## config.mk

```make
export PLATFORM = asap7
export DESIGN_NAME = a1csa_spec_adder
export DESIGN_NICKNAME = d
export VERILOG_FILES = /design/src/rtl/a1csa_spec_adder_pkg.sv /design/src/rtl/a1csa_spec_adder_blk_spec.sv /design/src/rtl/a1csa_spec_adder.sv
export SDC_FILE = /design/constraint.sdc
export NUM_CORES = 1
export LEC_CHECK = 0
export BUFFER_PORTS_ARGS = -buffer_cell BUFx2_ASAP7_75t_R
export CAP_MARGIN = 20
export CELL_PAD_IN_SITES_DETAIL_PLACEMENT = 0
export CELL_PAD_IN_SITES_GLOBAL_PLACEMENT = 1
export CORE_UTILIZATION = 40
export CORNER = TC
export CTS_CLUSTER_SIZE = 10
export DETAILED_ROUTE_END_ITERATION = 8
export PLACE_DENSITY = 0.74
export SYNTH_ARGS = -nofsm -noshare
export SYNTH_HDL_FRONTEND = slang
export SYNTH_SLANG_ARGS = --single-unit
```

## constraint.sdc

```tcl
# times in ps, capacitances in fF
create_clock -name clk -period 500 [get_ports clk]
set_input_delay 100 -clock clk [delete_from_list [all_inputs] [get_ports clk]]
set_output_delay 100 -clock clk [all_outputs]
set_load 0.5 [all_outputs]
```

## src/rtl/a1csa_spec_adder_pkg.sv

```systemverilog
// Shared definitions for the a1csa speculative carry-select adder.
//   - a1csa_state_e : 2-bit FSM state encoding (IDLE, SPEC, RECOVER, DONE)
//   - A1CSA_N_DEF / A1CSA_K_DEF : default operand width and block width
//   - A1CSA_CNT_W : width of the optional recovery counter
package a1csa_spec_adder_pkg;

    localparam int unsigned A1CSA_N_DEF = 16;
    localparam int unsigned A1CSA_K_DEF = 4;
    localparam int unsigned A1CSA_CNT_W = 16;

    typedef enum logic [1:0] {
        ST_IDLE    = 2'd0,
        ST_SPEC    = 2'd1,
        ST_RECOVER = 2'd2,
        ST_DONE    = 2'd3
    } a1csa_state_e;

endpackage

```

## src/rtl/a1csa_spec_adder_blk_spec.sv

```systemverilog
// One K-bit carry-select block.
// Ports:
//   a_i, b_i  : K-bit operand slices
//   cin_i     : carry-in used for the block sum (speculative carry)
//   g_o       : block generate, carry-out of a_i+b_i with carry-in 0
//   p_o       : block propagate, all bit positions propagate
//   sum_o     : a_i + b_i + cin_i, K bits
module a1csa_blk_spec #(
    parameter int unsigned K = 4
) (
    input  logic [K-1:0] a_i,
    input  logic [K-1:0] b_i,
    input  logic         cin_i,
    output logic         g_o,
    output logic         p_o,
    output logic [K-1:0] sum_o
);

    logic [K:0] raw_sum;

    assign raw_sum = {1'b0, a_i} + {1'b0, b_i};
    assign g_o     = raw_sum[K];
    assign p_o     = &(a_i ^ b_i);
    assign sum_o   = a_i + b_i + K'(cin_i);

endmodule

```

## src/rtl/a1csa_spec_adder.sv

```systemverilog
// Variable-latency approximate carry-select adder.
// Each block speculates its carry-in from the previous block's generate only;
// blocks whose speculative carry-in was wrong are incremented in one extra
// RECOVER cycle. Result is always the exact a+b.
// Ports:
//   clk, reset           : clock, synchronous active-high reset
//   in_valid / in_ready  : operand handshake (ready only in IDLE)
//   a, b                 : N-bit operands
//   out_valid / out_ready: result handshake (valid only in DONE)
//   sum, cout            : exact sum mod 2^N and carry-out
//   spec_err             : 1 when the recovery cycle was used
//   err_count            : saturating recovery counter, only with A1CSA_ERR_COUNT_EN
// Optional feature macro: A1CSA_ERR_COUNT_EN
module a1csa_spec_adder
    import a1csa_spec_adder_pkg::*;
#(
    parameter int unsigned N = A1CSA_N_DEF,
    parameter int unsigned K = A1CSA_K_DEF
) (
    input  logic         clk,
    input  logic         reset,
    input  logic         in_valid,
    output logic         in_ready,
    input  logic [N-1:0] a,
    input  logic [N-1:0] b,
    output logic         out_valid,
    input  logic         out_ready,
    output logic [N-1:0] sum,
    output logic         cout,
    output logic         spec_err
`ifdef A1CSA_ERR_COUNT_EN
    ,
    output logic [A1CSA_CNT_W-1:0] err_count
`endif
);

    localparam int unsigned NB = N / K;

    if ((N % K) != 0) begin : g_bad_width
        $error("a1csa_spec_adder: N must be a multiple of K");
    end

    a1csa_state_e state_q, state_d;
    logic [N-1:0]  a_q, a_d, b_q, b_d;
    logic [N-1:0]  sum_q, sum_d;
    logic          cout_q, cout_d;
    logic          err_q, err_d;
    logic [NB-1:0] fix_q, fix_d;

    logic [NB-1:0] blk_g, blk_p, spec_cin, true_cin, fix;
    logic [N-1:0]  spec_sum, rec_sum;
    logic          exact_cout;

    for (genvar j = 0; j < NB; j++) begin : g_blk
        if (j == 0) begin : g_first
            assign spec_cin[j] = 1'b0;
        end else begin : g_rest
            assign spec_cin[j] = blk_g[j-1];
        end

        a1csa_blk_spec #(.K(K)) u_blk (
            .a_i   (a_q[j*K +: K]),
            .b_i   (b_q[j*K +: K]),
            .cin_i (spec_cin[j]),
            .g_o   (blk_g[j]),
            .p_o   (blk_p[j]),
            .sum_o (spec_sum[j*K +: K])
        );
    end

    // Exact carry chain at block granularity, used only to detect
    // mis-speculated blocks and the final carry-out.
    always_comb begin
        logic c;
        true_cin = '0;
        c        = 1'b0;
        for (int j = 0; j < int'(NB); j++) begin
            true_cin[j] = c;
            c = blk_g[j] | (blk_p[j] & c);
        end
        exact_cout = c;
    end

    // Speculative carry can only be too small, so a wrong block is fixed by +1.
    assign fix = true_cin & ~spec_cin;

    // Increment flagged blocks: a bit toggles when all lower bits of its block are 1.
    always_comb begin
        logic c;
        rec_sum = sum_q;
        for (int j = 0; j < int'(NB); j++) begin
            c = fix_q[j];
            for (int i = 0; i < int'(K); i++) begin
                rec_sum[j*K+i] = sum_q[j*K+i] ^ c;
                c = c & sum_q[j*K+i];
            end
        end
    end

    always_comb begin
        state_d = state_q;
        a_d     = a_q;
        b_d     = b_q;
        sum_d   = sum_q;
        cout_d  = cout_q;
        err_d   = err_q;
        fix_d   = fix_q;
        case (state_q)
            ST_IDLE: begin
                if (in_valid) begin
                    a_d     = a;
                    b_d     = b;
                    state_d = ST_SPEC;
                end
            end
            ST_SPEC: begin
                sum_d   = spec_sum;
                fix_d   = fix;
                cout_d  = exact_cout;
                err_d   = 1'b0;
                state_d = (|fix) ? ST_RECOVER : ST_DONE;
            end
            ST_RECOVER: begin
                sum_d   = rec_sum;
                err_d   = 1'b1;
                state_d = ST_DONE;
            end
            ST_DONE: begin
                if (out_ready) begin
                    state_d = ST_IDLE;
                end
            end
        endcase
    end

    always_ff @(posedge clk) begin
        if (reset) begin
            state_q <= ST_IDLE;
            a_q     <= '0;
            b_q     <= '0;
            sum_q   <= '0;
            cout_q  <= 1'b0;
            err_q   <= 1'b0;
            fix_q   <= '0;
        end else begin
            state_q <= state_d;
            a_q     <= a_d;
            b_q     <= b_d;
            sum_q   <= sum_d;
            cout_q  <= cout_d;
            err_q   <= err_d;
            fix_q   <= fix_d;
        end
    end

    assign in_ready  = (state_q == ST_IDLE);
    assign out_valid = (state_q == ST_DONE);
    assign sum       = sum_q;
    assign cout      = cout_q;
    assign spec_err  = err_q;

`ifdef A1CSA_ERR_COUNT_EN
    logic [A1CSA_CNT_W-1:0] cnt_q, cnt_d;

    // RECOVER always moves to DONE, so being in RECOVER marks that transition.
    always_comb begin
        cnt_d = cnt_q;
        if (state_q == ST_RECOVER && cnt_q != '1) begin
            cnt_d = cnt_q + 1'b1;
        end
    end

    always_ff @(posedge clk) begin
        if (reset) begin
            cnt_q <= '0;
        end else begin
            cnt_q <= cnt_d;
        end
    end

    assign err_count = cnt_q;
`endif

endmodule
```

==> impl_metrics.yaml, run 1 <==
run_status:
  outcome: "complete, no violations"
pwr:
  total_power_w: 0.000572
  power_density_nw_per_um2: 11900
  peakVddDrop_uv: 3410
  leakagePower_nw: 39.5
floorplan:
  die_w_um: 12.3
  dieHeight_um: 12.3
  rows: 37
  fp.coreArea_um2: 102
  die-area_um2: 151
  start_util: 0.414
  ioPinCount: 56
route:
  drt_iter0_drc: 72
  via_per_inst: 6.70
  first_pass_iters: 2
  routed_wl_um: 786
  postRouteAntennaNets: 0
  route.detailed.drc: 0
  wl_per_cell_um: 1.81
  via_count: 2907
clock_tree:
  htreeDepth: 2
  postCtsHoldBufs: 0
  clk_pin_slew_ps: 52
  cts_tree: "done"
  cts.sinks: 54
  numCtsBuffers: 5
  clock_path_buffers: 2
  clock_latency_ps: 62
  cts_resized: 0
  cts_setup_buffers: 0
  cts_root_buf: "BUFx2"
layout:
  nNetsFinal: 403
  antenna_cells: 0
  fill_cells: 573
  seqCellArea_um2: 15.7
  multi_input_area_um2: 23.8
  area_growth_pct: 13.1
  layout-drive-gt1-share: 0.489
synth:
  synthCells: 314
  synth_fp_nets: 358
  netlist_area_um2: 42.4
  syn_avg_cell_area_um2: 0.135
  ys_ff_latch: 54
  ys.warnings.count: 1
  synth.distinct_cells: 27
  synth_flop_cell: "DFFHQNx1"
  async_flop_share: 0
  ys_seq_area_frac: 0.371
timing:
  setup_viol: 0
  finalSetupTns_ps: 0
  drv_slew: 0
  slew_headroom: 0.413
  timing.final.hold_violations: 0
  rsz0062_at_grt: "false"
  min_period_ps: 377
  max_freq_mhz: 2660
  tightest_slew_ps: 188
  skew_ps: 8.92
  fin_crit_sh: 0.753
global_routing:
  grt_pass1_wl_um: 1240
  grt_pass1_vias: 2623
  grt_util_all_layers: 0.0641
  grt-ovfl-total: 0
  grt_max_degree: 46
place:
  routabilityCongestion: 0.515
  io_buffers: 55
  hpwl_um: 579
setup_path:
  cp-end-kind: "register"
  critical_path.startpoint_type: "register"
  required_ps: 545
  crit_arrival_ps: 422
  path_max_fanout: 4
  path_class: "reg2reg"
run:
  drv_cap: 0
worst_hold_path:
  min_path_type: "in2reg"
## registers in the layout (all words and copies together) (netlist names)
signal / count
fix_q: 2
spec_err: 1
sum: 16
state_q: 2
cout: 1
a_q: 16
b_q: 16
## cell usage in the layout, fill, tap and decap left out, types with 8 or more instances in the layout
| cell | synthesis | layout |
|---|---|---|
| MAJx2 | 14 | 14 |
| INVx1 | 31 | 31 |
| FAx1 | 8 | 8 |
| XOR2x2 | 9 | 9 |
| BUFx2 | 16 | 60 |
| AND2x2 | 13 | 13 |
| OA211x2 | 49 | 49 |
| AO21x1 | 21 | 21 |
| NAND2x1 | 38 | 38 |
| XNOR2x2 | 11 | 11 |
| OR3x1 | 10 | 10 |
| DFFHQNx1 | 54 | 54 |
## path summary, 6_finish.rpt
check                      start                      end  slack, ps  cells after the start
min reg2reg    cout$_SDFFE_PP0P_        cout$_SDFFE_PP0P_         68                      2
max reg2reg  a_q[6]$_SDFFE_PP0P_     sum[11]$_SDFFE_PP0P_        123                     11
max          a_q[6]$_SDFFE_PP0P_     sum[11]$_SDFFE_PP0P_        123                     11
min                    out_ready  state_q[1]$_SDFFE_PP0P_         47                      2
## power breakdown
group	total (W)	switching, W	internal (W)
logic	0.000271	0.000118	0.000152
clock network	0.0000575	0.0000418	0.0000156
registers	0.000244	0.0000463	0.000198
total	0.000572	0.000207	0.000366
## kinds of logic (layout without fill, tap and decap cells)
group | after synthesis | in the layout | share of synthesized area
buffers and inverters | 51 | 97 | 0.0690
AOI/OAI and AO/OA | 93 | 93 | 0.248
adders and majority gates | 22 | 22 | 0.0818
xor gates and xnor gates | 20 | 20 | 0.0756
DFF | 54 | 54 | 0.371
and+or+nand+nor | 74 | 74 | 0.154
## worst max-delay path, cell delays in order (launching register included)
cell	delay (ps)
DFFHQNx1	76
XOR2x2	45
AND2x2	23
NAND2x1	12
OA21x2	29
FAx1	21
INVx1	23
MAJx2	32
MAJx2	28
XOR2x2	26
OA211x2	31
AOI211x1	15
## layer usage
layer	wire length, um	vias to the layer above	GRT usage
M6	0	0	0
M5	30	0	0.0228
M7	0	-	0
M3	344	143	0.115
M1	-	1152	-
M4	65	36	0.0247
M2	345	1576	0.153
## per-stage QoR
| step | std cells | util | hold WS (ps) | setup WS [ps] | cell area, um2 |
|---|---|---|---|---|---|
| 4_1_cts | 434 | 0.468 | 46.5 | 122 | 48.0 |
| 3_5_place_dp | 426 | 0.462 | 70.0 | 132 | 47.4 |
| 3_3_place_gp | 426 | 0.462 | 70.0 | 136 | 47.4 |
| 2_1_floorplan | 314 | - | 64.5 | 141 | 42.4 |
| 5_1_grt | 434 | 0.468 | 43.3 | 113 | 48.0 |
| 6_report | 434 | 0.468 | 46.6 | 123 | 48.0 |
## area by class of cell
cell class              count  area share
clock buffers               6      0.0100
clock inverters             2     0.00304
inverters                  31      0.0283
multi-input cells         209       0.495
flip-flops and latches     54       0.328
well taps                  74      0.0450
repair buffers             58      0.0902
## synthesized netlist by cell type, types with 8 or more instances
cell      number  area, um2
DFFHQNx1      54       15.7
INVx1         31       1.36
XNOR2x2       11       1.76
FAx1           8       1.63
AND2x2        13       1.14
NAND2x1       38       3.32
OR3x1         10      0.875
MAJx2         14       1.84
BUFx2         16       1.17
AO21x1        21       1.84
OA211x2       49       5.72
XOR2x2         9       1.44
No activity file was read; power rests on OpenSTA's default activity.
==> inputs of run 2 (changes only) <==
--- a/config.mk
+++ b/config.mk
@@ -13,7 +13,7 @@
 export CORNER = TC
 export CTS_CLUSTER_SIZE = 10
 export DETAILED_ROUTE_END_ITERATION = 8
-export PLACE_DENSITY = 0.74
+export PLACE_DENSITY = 0.77
 export SYNTH_ARGS = -nofsm -noshare
 export SYNTH_HDL_FRONTEND = slang
 export SYNTH_SLANG_ARGS = --single-unit
==> constraint.sdc (replaced) <==
# times in ps, capacitances in fF
create_clock -name clk -period 320 [get_ports clk]
set_input_delay 64 -clock clk [delete_from_list [all_inputs] [get_ports clk]]
set_output_delay 64 -clock clk [all_outputs]
set_load 0.5 [all_outputs]
==> run 2 against run 1 <==
  * The flow now finishes with violations (setup timing)
  * Power grew 68%
  * Sequential cell count is the same
  * Combinational power grew 83%
  * Critical path type unchanged
  * Critical endpoint is now sum[9]$_SDFFE_PP0P_
  * Largest cell class unchanged
==> impl_metrics.yaml, run 2 (same netlist as run 1, synthesis figures left out) <==
run_status:
  outcome: "finished, violations left"
  failed_checks: "setup timing"
route:
  routed_wl_um: 802
  route.detailed.drc: 0
  drt_iter0_drc: 115
  via_per_inst: 6.30
  via_count: 2980
  wl_per_cell_um: 1.70
  first_pass_iters: 3
  postRouteAntennaNets: 0
layout:
  final_common_cell: "BUFx2"
  design_area_um2: 51.7
  antenna_cells: 0
  nNetsFinal: 442
  multi_input_area_um2: 23.9
  area_growth_pct: 21.8
  final_cell_mix: "BUFx2, DFFHQNx1, OA211x2, BUFx3, NAND2x1"
  fill_cells: 585
  layout-drive-gt1-share: 0.544
  seqCellArea_um2: 15.7
timing:
  drv_slew: 0
  min_period_ps: 351
  skew_ps: 8.23
  max_freq_mhz: 2850
  finalSetupTns_ps: -146
  fin_ws_ps: -31.0
  setup_viol: 8
  holdWs_ps: 11.9
  tightest_slew_ps: 111
  rsz0062_at_grt: "true"
  fin_crit_sh: 1.10
  timing.final.hold_violations: 0
  slew_headroom: 0.655
run:
  drv_cap: 0
clock_tree:
  cts.sinks: 54
  clock_latency_ps: 61
  htreeDepth: 2
  numCtsBuffers: 5
  clock_path_buffers: 2
  cts_tree: "done"
  postCtsHoldBufs: 0
  clk_pin_slew_ps: 52
  cts_root_buf: "BUFx2"
setup_path:
  r2r_end: "sum[9]$_SDFFE_PP0P_"
  path_max_fanout: 3
  critical_path.startpoint_type: "register"
  cp-end-kind: "register"
  reg2reg_depth: 12
  reg2reg_from: "a_q[6]$_SDFFE_PP0P_"
  path_class: "reg2reg"
  required_ps: 383
  reg2reg_slack_ps: -31
  crit_arrival_ps: 414
floorplan:
  ioPinCount: 56
  die-area_um2: 151
  dieHeight_um: 12.3
  fp.coreArea_um2: 102
  rows: 37
  die_w_um: 12.3
  start_util: 0.414
place:
  routabilityCongestion: 0.511
  dpl-instance-area_um2: 50.3
  hpwl_um: 608
  io_buffers: 55
pwr:
  total_power_w: 0.000959
  power_density_nw_per_um2: 18600
  peakVddDrop_uv: 5140
  leakagePower_nw: 46.1
global_routing:
  grt_max_degree: 59
  grt_pass1_wl_um: 1290
  grt_util_all_layers: 0.0656
  grt_pass1_vias: 2935
  grt-ovfl-total: 0
worst_hold_path:
  hp-start: "out_ready"
  min_path_type: "in2reg"
  whs_endpoint: "state_q[1]$_SDFFE_PP0P_"
  min_delay_path_depth: 2
run 2: how the worst max path moves through the flow:
| stage | from | end | slack, ps | cells after the start |
|---|---|---|---|---|
| 2_1_floorplan | b_q[8]$_SDFFE_PP0P_ | sum[14]$_SDFFE_PP0P_ | -35 | 10 |
| 3_3_place_gp | a_q[6]$_SDFFE_PP0P_ | sum[11]$_SDFFE_PP0P_ | -29 | 11 |
| 3_5_place_dp | a_q[6]$_SDFFE_PP0P_ | sum[11]$_SDFFE_PP0P_ | -33 | 11 |
| 4_1_cts | a_q[6]$_SDFFE_PP0P_ | sum[9]$_SDFFE_PP0P_ | -31 | 12 |
| 5_1_grt | a_q[6]$_SDFFE_PP0P_ | sum[9]$_SDFFE_PP0P_ | -44 | 12 |
| 6_report | a_q[6]$_SDFFE_PP0P_ | sum[9]$_SDFFE_PP0P_ | -31 | 12 |
run 2: power breakdown:
| group | internal [W] | total [W] | leakage, nW | switching (W) |
|---|---|---|---|---|
| sequential | 0.000309 | 0.000363 | 12.2 | 0.0000538 |
| clock | 0.0000343 | 0.0000994 | 0.844 | 0.0000651 |
| combinational | 0.000281 | 0.000497 | 33.1 | 0.000216 |
| total | 0.000624 | 0.000959 | 46.1 | 0.000335 |
run 2: layout make-up:
cell class	instances	share of cell area
repair buffers	97	0.151
multi-input cells	209	0.462
clock buffers	7	0.0124
well taps	74	0.0417
flip-flops and latches	54	0.305
inverters	31	0.0265
clock inverters	1	0.00197
run 2: what timing repair did:
action / 4_1_cts / 5_1_grt
endpoints found under the setup margin: 9 / 10
setup buffers: 5 / 3
gates resized for setup: 0 / 1
pin swaps: 17 / 15
run 2: critical path, stage by stage, from the launching register on:
cell	delay (ps)
DFFHQNx1	68
XOR2x2	41
AND2x4	21
NAND2x2	9
OA21x2	27
FAx1	22
INVx1	17
BUFx3	22
FAx1	39
AND2x2	25
AO21x1	21
AND2x2	18
OA21x2	23
run 2: metal layers:
metal	GRT usage	routed length, um
M7	0	0
M6	0	0
M5	0.0209	25
M4	0.0234	64
M3	0.121	363
M2	0.157	348
run 2: stage by stage:
step | utilization | worst slack, ps | instances
global route | 0.504 | -43.6 | 473
global placement | 0.491 | -28.7 | 458
CTS | 0.503 | -31.2 | 471
detailed placement | 0.491 | -32.5 | 458
finish | 0.504 | -31.0 | 473
floorplan | - | -35.3 | 314
==> inputs of run 3 (changes only) <==
--- a/config.mk
+++ b/config.mk
@@ -14,6 +14,7 @@
 export CTS_CLUSTER_SIZE = 10
 export DETAILED_ROUTE_END_ITERATION = 8
 export PLACE_DENSITY = 0.77
+export REMOVE_ABC_BUFFERS = 1
 export SYNTH_ARGS = -nofsm -noshare
 export SYNTH_HDL_FRONTEND = slang
 export SYNTH_SLANG_ARGS = --single-unit
==> run 3 against run 2 <==
  * Sequential share of layout area fell by 0.44 points
  * The run still ends with setup timing unresolved
  * Via count barely moved
  * Largest power group unchanged
  * Largest cell class unchanged
  * Critical path type unchanged
  * Critical path depth fell by 2
==> impl_metrics.yaml, run 3 (same netlist as run 1, synthesis figures left out) <==
timing:
  finalSetupTns_ps: -124
  timing.final.hold_violations: 0
  slew_headroom: 0.669
  skew_ps: 6.92
  rsz0062_at_grt: "true"
  fin_ws_ps: -26.5
  fin_crit_sh: 1.08
  drv_slew: 0
  tightest_slew_ps: 106
  min_period_ps: 347
  max_freq_mhz: 2890
  setup_viol: 7
setup_path:
  critical_path.startpoint_type: "register"
  path_class: "reg2reg"
  path_max_fanout: 2
  crit_arrival_ps: 393
  reg2reg_slack_ps: -27
  required_ps: 366
  reg2reg_from: "b_q[8]$_SDFFE_PP0P_"
  r2r_end: "sum[13]$_SDFFE_PP0P_"
  crit_start: "b_q[8]$_SDFFE_PP0P_"
  cp-end-kind: "register"
  reg2reg_depth: 10
pwr:
  peakVddDrop_uv: 5590
  leakagePower_nw: 47.3
  power_density_nw_per_um2: 19200
global_routing:
  grt-ovfl-total: 0
  grt_max_degree: 59
  grt_pass1_vias: 2949
  grt_pass1_wl_um: 1280
  grt_util_all_layers: 0.0648
floorplan:
  start_util: 0.414
  fp.coreArea_um2: 102
  dieHeight_um: 12.3
  die-area_um2: 151
  rows: 37
  ioPinCount: 56
  die_w_um: 12.3
route:
  route.detailed.drc: 0
  first_pass_iters: 4
  via_count: 2979
  postRouteAntennaNets: 0
  routed_wl_um: 786
  wl_per_cell_um: 1.65
  via_per_inst: 6.26
  drt_iter0_drc: 72
layout:
  area_growth_pct: 23.6
  layout-drive-gt1-share: 0.545
  final_cell_mix: "BUFx2, DFFHQNx1, OA211x2, BUFx3, NAND2x1"
  nNetsFinal: 445
  antenna_cells: 0
  postLayoutCoreUtil: 0.512
  final_cells: 476
  final_common_cell: "BUFx2"
clock_tree:
  clock_latency_ps: 62
  cts_tree: "done"
  clk_pin_slew_ps: 52
  numCtsBuffers: 5
  htreeDepth: 2
  clock_path_buffers: 2
  cts.sinks: 54
  cts_root_buf: "BUFx2"
run:
  drv_cap: 0
place:
  hpwl_um: 596
  routabilityCongestion: 0.516
  io_buffers: 55
  place_inst: 458
  pre_cts_ws_ps: -25.5
worst_hold_path:
  min_delay_path_depth: 2
  hp-start: "out_ready"
  min_path_type: "in2reg"
  whs_endpoint: "state_q[1]$_SDFFE_PP0P_"
run_status:
  failed_checks: "setup timing"
  outcome: "finished, violations left"
==> run 3: cell count changes in the layout (fill, tap and decap cells not counted) <==
cell	previous run	this run
BUFx10	1	0
BUFx2	61	60
BUFx24	0	2
BUFx3	40	44
BUFx6f	2	1
INVx1	30	31
INVx2	1	0
INVx3	0	1
INVx5	1	0
==> run 3: how the worst max path moves through the flow <==
stage | endpoint | slack (ps) | cells after the start
finish | sum[13]$_SDFFE_PP0P_ | -27 | 10
global placement | sum[11]$_SDFFE_PP0P_ | -23 | 11
floorplan | a_q[0]$_SDFFE_PP0P_ | -108 | 3
detailed placement | sum[14]$_SDFFE_PP0P_ | -26 | 10
CTS | sum[13]$_SDFFE_PP0P_ | -28 | 10
global route | sum[9]$_SDFFE_PP0P_ | -39 | 12
==> run 3: worst max-delay path, stage by stage (launching register included) <==
cell and delay (ps):
DFFHQNx1 62, OR2x2 26, MAJx2 25, MAJx2 27, MAJx2 31, FAx1 21, INVx1 25, FAx1 48
NAND2x1 13, OA211x2 39, AOI211x1 15
==> run 3: repair_timing <==
action | CTS | global route
setup buffers | 5 | 5
pin swaps | 23 | 14
resized for setup | 2 | 0
hold buffers | 0 | 0
endpoints found under the setup margin | 9 | 9
cloned | 0 | 0
==> run 3: final cells by class <==
class | instances | area, um2
clock buffer | 7 | 1.24
clock inverter | 1 | 0.0729
fill | 568 | 50.0
inverter | 31 | 1.36
multi-input combinational | 209 | 23.9
sequential | 54 | 15.7
tap | 74 | 2.16
timing repair buffer | 100 | 8.00
==> run 3: routing by layer <==
| metal | global-route usage | wire length [um] | up-vias |
|---|---|---|---|
| M3 | 0.132 | 384 | 127 |
| M1 | - | - | 1235 |
| M2 | 0.135 | 302 | 1581 |
| M6 | 0 | 0 | 0 |
| M7 | 0 | 0 | - |
| M5 | 0.0267 | 39 | 0 |
| M4 | 0.0221 | 59 | 36 |
==> run 3: where the power goes <==
group,switching (W),internal [W],leakage [nW]
clock network,0.0000674,0.0000792,1.85
logic,0.000212,0.000285,33.3
registers,0.0000549,0.000309,12.2
total,0.000334,0.000673,47.3
==> run 3: per-stage QoR <==
step | power, W | instance area (um2) | hold WS (ps)
after floorplan | 0.000738 | 40.9 | 59.7
after detailed placement | 0.000859 | 50.2 | 67.6
after global routing | 0.00105 | 52.5 | 7.50
after CTS | 0.00101 | 52.0 | 10.7
final | 0.00101 | 52.5 | 12.1
after global placement | 0.000856 | 50.2 | 67.2
